--- config.mk ---
export PLATFORM = ihp-sg13g2
export DESIGN_NAME = cpu_run_ctrl
export DESIGN_NICKNAME = d
export VERILOG_FILES = /design/src/rtl/cpu_ctrl_pkg.sv /design/src/rtl/button_debouncer.sv /design/src/rtl/cpu_run_ctrl.sv
export SDC_FILE = /design/constraint.sdc
export NUM_CORES = 1
export LEC_CHECK = 0
export CAP_MARGIN = 40
export CORE_MARGIN = 17
export CORE_UTILIZATION = 61
export DETAILED_ROUTE_END_ITERATION = 12
export DONT_BUFFER_PORTS = 1
export GPL_ROUTABILITY_DRIVEN = 0
export PLACE_DENSITY_LB_ADDON = 0.08
export SLEW_MARGIN = 20
export SYNTH_ARGS = -nofsm -noshare
export SYNTH_HDL_FRONTEND = slang
export SYNTH_SLANG_ARGS = --single-unit
--- constraint.sdc ---
create_clock -name clk_in -period 1.5 [get_ports clk_in]
set_input_delay 0.075 -clock clk_in [delete_from_list [all_inputs] [get_ports clk_in]]
set_output_delay 0.075 -clock clk_in [all_outputs]
set_load 0.01 [all_outputs]
--- src/rtl/cpu_ctrl_pkg.sv ---
// ---------------------------------------------------------------------------
// cpu_ctrl_pkg
// Shared definitions for the CPU run/step controller:
//   run_state_t              - HALT / RUN / STEP controller states
//   DEBOUNCE_CYCLES_DEFAULT  - button debounce window (10 ms at 27 MHz)
// ---------------------------------------------------------------------------
package cpu_ctrl_pkg;

  typedef enum logic [1:0] {
    HALT = 2'd0,
    RUN  = 2'd1,
    STEP = 2'd2
  } run_state_t;

  localparam int DEBOUNCE_CYCLES_DEFAULT = 270000;

endpackage

--- src/rtl/button_debouncer.sv ---
// ---------------------------------------------------------------------------
// button_debouncer
// Synchronizes an asynchronous active-low push button into clk_in, debounces
// it and emits a single-cycle pulse when a press (released -> pressed) is
// accepted. Releases produce no pulse.
//
// Parameters:
//   DEBOUNCE_CYCLES  stable cycles needed before a pin change is accepted
// Ports:
//   clk_in  in   system clock
//   rst_n   in   asynchronous active-low reset
//   btn_n   in   raw button pin, active-low, asynchronous
//   press   out  one-cycle registered pulse on an accepted press
// ---------------------------------------------------------------------------
module button_debouncer
  import cpu_ctrl_pkg::*;
#(
  parameter int DEBOUNCE_CYCLES = DEBOUNCE_CYCLES_DEFAULT
) (
  input  logic clk_in,
  input  logic rst_n,
  input  logic btn_n,
  output logic press
);

  localparam int CW = (DEBOUNCE_CYCLES > 1) ? $clog2(DEBOUNCE_CYCLES) : 1;
  localparam logic [CW-1:0] CNT_LAST = CW'(DEBOUNCE_CYCLES - 1);

  logic          sync1_reg;
  logic          sync2_reg;
  logic          stable_reg;   // accepted (debounced) pin level
  logic          press_reg;
  logic [CW-1:0] cnt_reg;

  logic differ;
  logic accept;

  assign differ = (sync2_reg != stable_reg);
  // The counter only climbs while the pin disagrees with the accepted level,
  // so reaching the last count means it has been stable for the full window.
  assign accept = differ && (cnt_reg == CNT_LAST);

  always_ff @(posedge clk_in or negedge rst_n) begin
    if (!rst_n) begin
      sync1_reg  <= 1'b1;
      sync2_reg  <= 1'b1;
      stable_reg <= 1'b1;
      press_reg  <= 1'b0;
      cnt_reg    <= '0;
    end else begin
      sync1_reg <= btn_n;
      sync2_reg <= sync1_reg;
      if (!differ) begin
        cnt_reg <= '0;
      end else if (accept) begin
        stable_reg <= sync2_reg;
        cnt_reg    <= '0;
      end else begin
        cnt_reg <= cnt_reg + CW'(1);
      end
      // Only the 1 -> 0 (press) transition is an event.
      press_reg <= accept & ~sync2_reg;
    end
  end

  assign press = press_reg;

endmodule

--- src/rtl/cpu_run_ctrl.sv ---
// ---------------------------------------------------------------------------
// cpu_run_ctrl
// Run/step controller for the 6502 core. Converts rising edges of the divided
// clock into one-cycle cpu_en pulses, gated by a HALT/RUN/STEP state machine
// driven by two debounced buttons and the core's halt request.
//
// Build option: define CPU_RUN_CTRL_CYCLE_COUNT_EN to build the cpu_en pulse
// counter; without it cycle_count is tied to zero.
//
// Parameters:
//   DEBOUNCE_CYCLES  button debounce window in clk_in cycles
//   CNT_W            width of cycle_count
// Ports:
//   clk_in       in   system clock
//   rst_n        in   asynchronous active-low reset
//   div_clk      in   divided clock, synchronous to clk_in
//   btn_run_n    in   run/halt toggle button, active-low, asynchronous
//   btn_step_n   in   single-step button, active-low, asynchronous
//   halt_req     in   level halt request from the core
//   cpu_en       out  one-cycle CPU clock enable
//   running      out  high while in RUN
//   cycle_count  out  number of cpu_en pulses issued (wraps)
// ---------------------------------------------------------------------------
module cpu_run_ctrl
  import cpu_ctrl_pkg::*;
#(
  parameter int DEBOUNCE_CYCLES = DEBOUNCE_CYCLES_DEFAULT,
  parameter int CNT_W           = 16
) (
  input  logic             clk_in,
  input  logic             rst_n,
  input  logic             div_clk,
  input  logic             btn_run_n,
  input  logic             btn_step_n,
  input  logic             halt_req,
  output logic             cpu_en,
  output logic             running,
  output logic [CNT_W-1:0] cycle_count
);

  // ---- Button paths: index 0 = run, index 1 = step ----
  logic [1:0] btn_n_w;
  logic [1:0] press_w;

  assign btn_n_w = {btn_step_n, btn_run_n};

  for (genvar gi = 0; gi < 2; gi++) begin : g_btn
    button_debouncer #(
      .DEBOUNCE_CYCLES(DEBOUNCE_CYCLES)
    ) u_debouncer (
      .clk_in(clk_in),
      .rst_n (rst_n),
      .btn_n (btn_n_w[gi]),
      .press (press_w[gi])
    );
  end

  logic run_press;
  logic step_press;

  assign run_press  = press_w[0];
  assign step_press = press_w[1];

  // ---- div_clk rising-edge detect ----
  logic div_clk_q_reg;
  logic div_edge;

  assign div_edge = div_clk & ~div_clk_q_reg;

  // ---- State machine ----
  run_state_t state_reg;
  run_state_t state_next;
  logic       cpu_en_reg;
  logic       cpu_en_next;
  logic       running_reg;

  always_ff @(posedge clk_in or negedge rst_n) begin
    if (!rst_n) begin
      state_reg     <= HALT;
      div_clk_q_reg <= 1'b0;
      cpu_en_reg    <= 1'b0;
      running_reg   <= 1'b0;
    end else begin
      state_reg     <= state_next;
      div_clk_q_reg <= div_clk;
      cpu_en_reg    <= cpu_en_next;
      // Registered from the next state so running tracks state_reg exactly.
      running_reg   <= (state_next == RUN);
    end
  end

  always_comb begin
    state_next  = state_reg;
    cpu_en_next = 1'b0;
    case (state_reg)
      HALT: begin
        // Run wins over step only when the core is not requesting a halt.
        if (run_press && !halt_req) begin
          state_next = RUN;
        end else if (step_press) begin
          state_next = STEP;
        end
      end
      RUN: begin
        // halt_req suppresses a coincident edge: no pulse in that cycle.
        if (halt_req || run_press) begin
          state_next = HALT;
        end else if (div_edge) begin
          cpu_en_next = 1'b1;
        end
      end
      STEP: begin
        if (div_edge) begin
          cpu_en_next = 1'b1;
          state_next  = HALT;
        end
      end
      default: begin
        state_next = HALT;
      end
    endcase
  end

  assign cpu_en  = cpu_en_reg;
  assign running = running_reg;

  // ---- Pulse counter ----
`ifdef CPU_RUN_CTRL_CYCLE_COUNT_EN
  logic [CNT_W-1:0] count_reg;

  always_ff @(posedge clk_in or negedge rst_n) begin
    if (!rst_n) begin
      count_reg <= '0;
    end else if (cpu_en_reg) begin
      count_reg <= count_reg + CNT_W'(1);
    end
  end

  assign cycle_count = count_reg;
`else
  assign cycle_count = '0;
`endif

endmodule

==> results summary <==
The run finished, with violations left. The final reports fail on fanout limit. Walking the worst path, the cells encountered are and4_1, nand3_1, buf_1, or3_1, a21oi_1. The half-perimeter wire length after placement came out at 4192 um. The top cell types in the final layout, fill and taps aside, are 50 x sg13g2_dfrbpq_1, 24 x sg13g2_nor2_1, 16 x sg13g2_inv_1, 16 x sg13g2_tielo. The internal power component is 2.070 mW. The critical path data required time came out at 1.59 ns.

The routed length on Metal4 is 34 um. The area growth from synthesis to final layout came out at 5.873%. The total routed wire length on the Metal2 layer came out at 2826 um. In this run the power spent charging and discharging nets is 0.3357 mW. The worst pin sits at a relative slew slack of 0.8580. TritonCTS built the clock tree. The fraction of power spent switching nets is 0.1395.

The combinational power share came out at 0.027. After detailed routing, the number of vias per cell comes to 6.303. The floorplan core area is 0.007065 mm2. The maximum operating frequency is 793.4 MHz. The critical path's slowest cell is sg13g2_and4_1.

The arrival time of data at the critical path endpoint is 1.35 ns. Counting every sink on the clock net gives 50. The number of buffers added on ports is 0. The wire length on Metal3 is 3125 um.

The worst voltage drop across the vdd grid came out at 2.550 mV. The sequential fraction of the synthesis area came out at 0.5468. For this design the ratio of total power to cell area is 507.2 mW/mm2. The total number of vias is 1,708. The startpoint identified for the worst hold timing path is div_clk.

The path class of the tightest hold or removal check is in2reg. The final clock skew is 0.002919 ns. The highest cell delay on the worst timing path is 0.29 ns.

Setup repair after global routing left no endpoint under its margin. The root buffer cell is sg13g2_buf_4. Dividing the detail-routed wire length by the instance count gives 22.09 um. The height of the chip came out at 119.7 um. STA classifies the critical path endpoint as a flip-flop.

For this design the top-level I/O count stands at 24. The number of warnings issued by yosys is 1. The number of fillers in the final layout came out at 338. The max-cap violation count came out at 0. The share of the clock period used by the worst path came out at 0.8403. The number of cells produced by synthesis is 251. Entering global routing, the biggest net connects 51 pins. The number of max-fanout violations in the final report came out at 1. After layout, the minimum clock period comes to 1.260 ns. The setup violation total in the final timing report came out at 0.

The tightest hold margin is 0.01357 ns. The core occupancy in the finished layout came out at 0.6713. The highest metal layer carrying signal wires in the routed design is Metal4. The mean area per synthesized cell came out at 17.85 um2. The number of H-tree levels is 3.

Of the total power, the clock network draws 0.214. The die is 119.7 um wide. For this floorplan the total number of well-tap instances is 0. In this run, distinct cell masters in the synthesized netlist total 29.

The number of antenna diodes is 0. STA classifies the critical path startpoint as a flip-flop. The number of flip-flops under the largest register name came out at 38. The critical path start-end classification is reg2reg.

Among all flip-flop cells after synthesis, the most frequent one is sg13g2_dfrbpq_1. The number of clock buffers added by TritonCTS is 9. The total wire length after detailed routing is 5986 um. The clock-pin transition on the worst setup and hold timing paths came out at 0.05 ns. The count of TritonRoute iterations in the first routing pass is 4. The number of flip-flops and latches in the synthesized netlist came out at 50.

The number of resized instances in the post-cts repair step came out at 0. In the final timing run, aggregate negative setup slack is 0 ns. The count of final hold-check violations is 0.

In this run the core area contains 22 standard-cell rows. The worst-path maximum fanout came out at 7. The remaining number of nets flagged by the antenna check after routing is 0. The global-route wire length before repair came out at 10,250 um. The worst-skew pair later-pin latency is 0.22 ns. For this run, the number of standard cells in the final layout without fillers is 271. The buffer levels on the longest clock path is 2. The total overflow left after global routing is 0. The via count of the first global-routing pass is 1,877. The fraction of final layout cells with drive strength greater than 1 is 0.04797. The synthesized area came out at 0.004480 mm2. The slew of the pin with the lowest slew margin came out at 0.3560 ns. The area of the die is 0.01433 mm2. The number of placed instances, taps included, is 250. The number of buffers inserted by post-CTS setup repair came out at 0. The slack of the critical path is 0.2395 ns.

The initial core utilization came out at 0.6341. The net count reported at finish is 273. The most common library cell in the layout ignoring fill and taps is sg13g2_dfrbpq_1. The share of total power dissipated in sequential elements is 0.758. The startpoint of the lowest-slack register-to-register path is g_btn[1].u_debouncer.cnt_reg[0]$_DFF_PN0_. In this run the worst setup path begins at g_btn[1].u_debouncer.cnt_reg[0]$_DFF_PN0_. The total count of max-transition violations in the final report is 0. The initial antenna violation count came to 0. The all-layer global routing usage came out at 0.06263.

The pre-CTS worst setup slack is 0.2374 ns. For this block, the initial DRC count from the detailed router was 59. The static leakage power is 165.9 nW. The number of remaining DRC errors is 0.
==> routing by layer <==
metal / GRT usage / vias to the layer above
Metal5: 0 / -
Metal4: 0 / 0
Metal2: 0.1411 / 777
Metal3: 0.1122 / 8
Metal1: - / 923
==> power groups by stage <==
stage / combinational [mW] / clock [mW] / sequential (mW)
2_1_floorplan: 0.0381 / 0 / 1.85
3_3_place_gp: 0.0345 / 0 / 1.85
3_5_place_dp: 0.0348 / 0 / 1.85
4_1_cts: 0.0415 / 0.534 / 1.82
5_1_grt: 0.0747 / 0.582 / 1.82
6_report: 0.0658 / 0.516 / 1.82
==> cells in the mapped netlist, types with 9 or more instances <==
cell             instances  area share
sg13g2_nand4_1          13       0.032
sg13g2_nand3_1          11       0.022
sg13g2_nor2_1           24       0.039
sg13g2_buf_1            21       0.034
sg13g2_nor3_1           14       0.028
sg13g2_xnor2_1          14       0.045
sg13g2_nand2_1           9       0.015
sg13g2_a21oi_1          11       0.022
sg13g2_o21ai_1          10       0.020
sg13g2_inv_1            10       0.012
sg13g2_dfrbpq_1         50        0.55
sg13g2_xor2_1           12       0.039
==> path summary, 6_finish.rpt <==
kind,slack [ns],endpoint,cells past startpoint
setup / recovery,0.24,g_btn[1].u_debouncer.cnt_reg[14]$_DFF_PN0_,5
hold / removal,0.01,cpu_en$_DFF_PN0_,2
setup reg to reg,0.24,g_btn[1].u_debouncer.cnt_reg[14]$_DFF_PN0_,5
hold reg to reg,0.20,g_btn[0].u_debouncer.sync2_reg$_DFF_PN1_,0
max in group asynchronous,1.09,g_btn[0].u_debouncer.sync1_reg$_DFF_PN1_,1
min in group asynchronous,0.07,g_btn[0].u_debouncer.cnt_reg[14]$_DFF_PN0_,1
==> critical path, delay by kind of cell, from the launching register on <==
family / cells / cell delay (ns)
compound gates: 1 / 0.07
buf+inv: 1 / 0.16
flops: 1 / 0.25
simple gates: 3 / 0.65
==> timing repair <==
action	in CTS	in global routing
hold buffers	4	2
endpoints found under the hold margin	54	48
endpoints found under the setup margin	0	0
==> layout make-up <==
cell class | count | area [um2] | area share
inverter | 10 | 54.43 | 0.01148
clock inverter | 6 | 32.66 | 0.006886
timing repair buffer | 14 | 185.1 | 0.03902
clock buffer | 9 | 130.6 | 0.02754
tie | 16 | 116.1 | 0.02448
sequential | 50 | 2449 | 0.5165
multi-input combinational | 166 | 1774 | 0.3741
==> per-stage QoR <==
| step | power [mW] | area (um2) |
|---|---|---|
| after CTS | 2.399 | 4681 |
| after detailed placement | 1.884 | 4453 |
| final | 2.405 | 4743 |
| after global routing | 2.480 | 4743 |
| after floorplan | 1.885 | 4589 |
| after global placement | 1.883 | 4453 |
==> logic make-up after synthesis <==
group / after synthesis / share of synthesized area
AND/OR/NAND/NOR: 112 / 0.2442
flip-flops: 50 / 0.5468
buffers and inverters: 34 / 0.05549
XOR/XNOR: 26 / 0.08424
AO/OA/AOI/OAI: 24 / 0.05144
multiplexers: 4 / 0.01620
other: 1 / 0.001620
No activity file was read; power rests on OpenSTA's default activity.
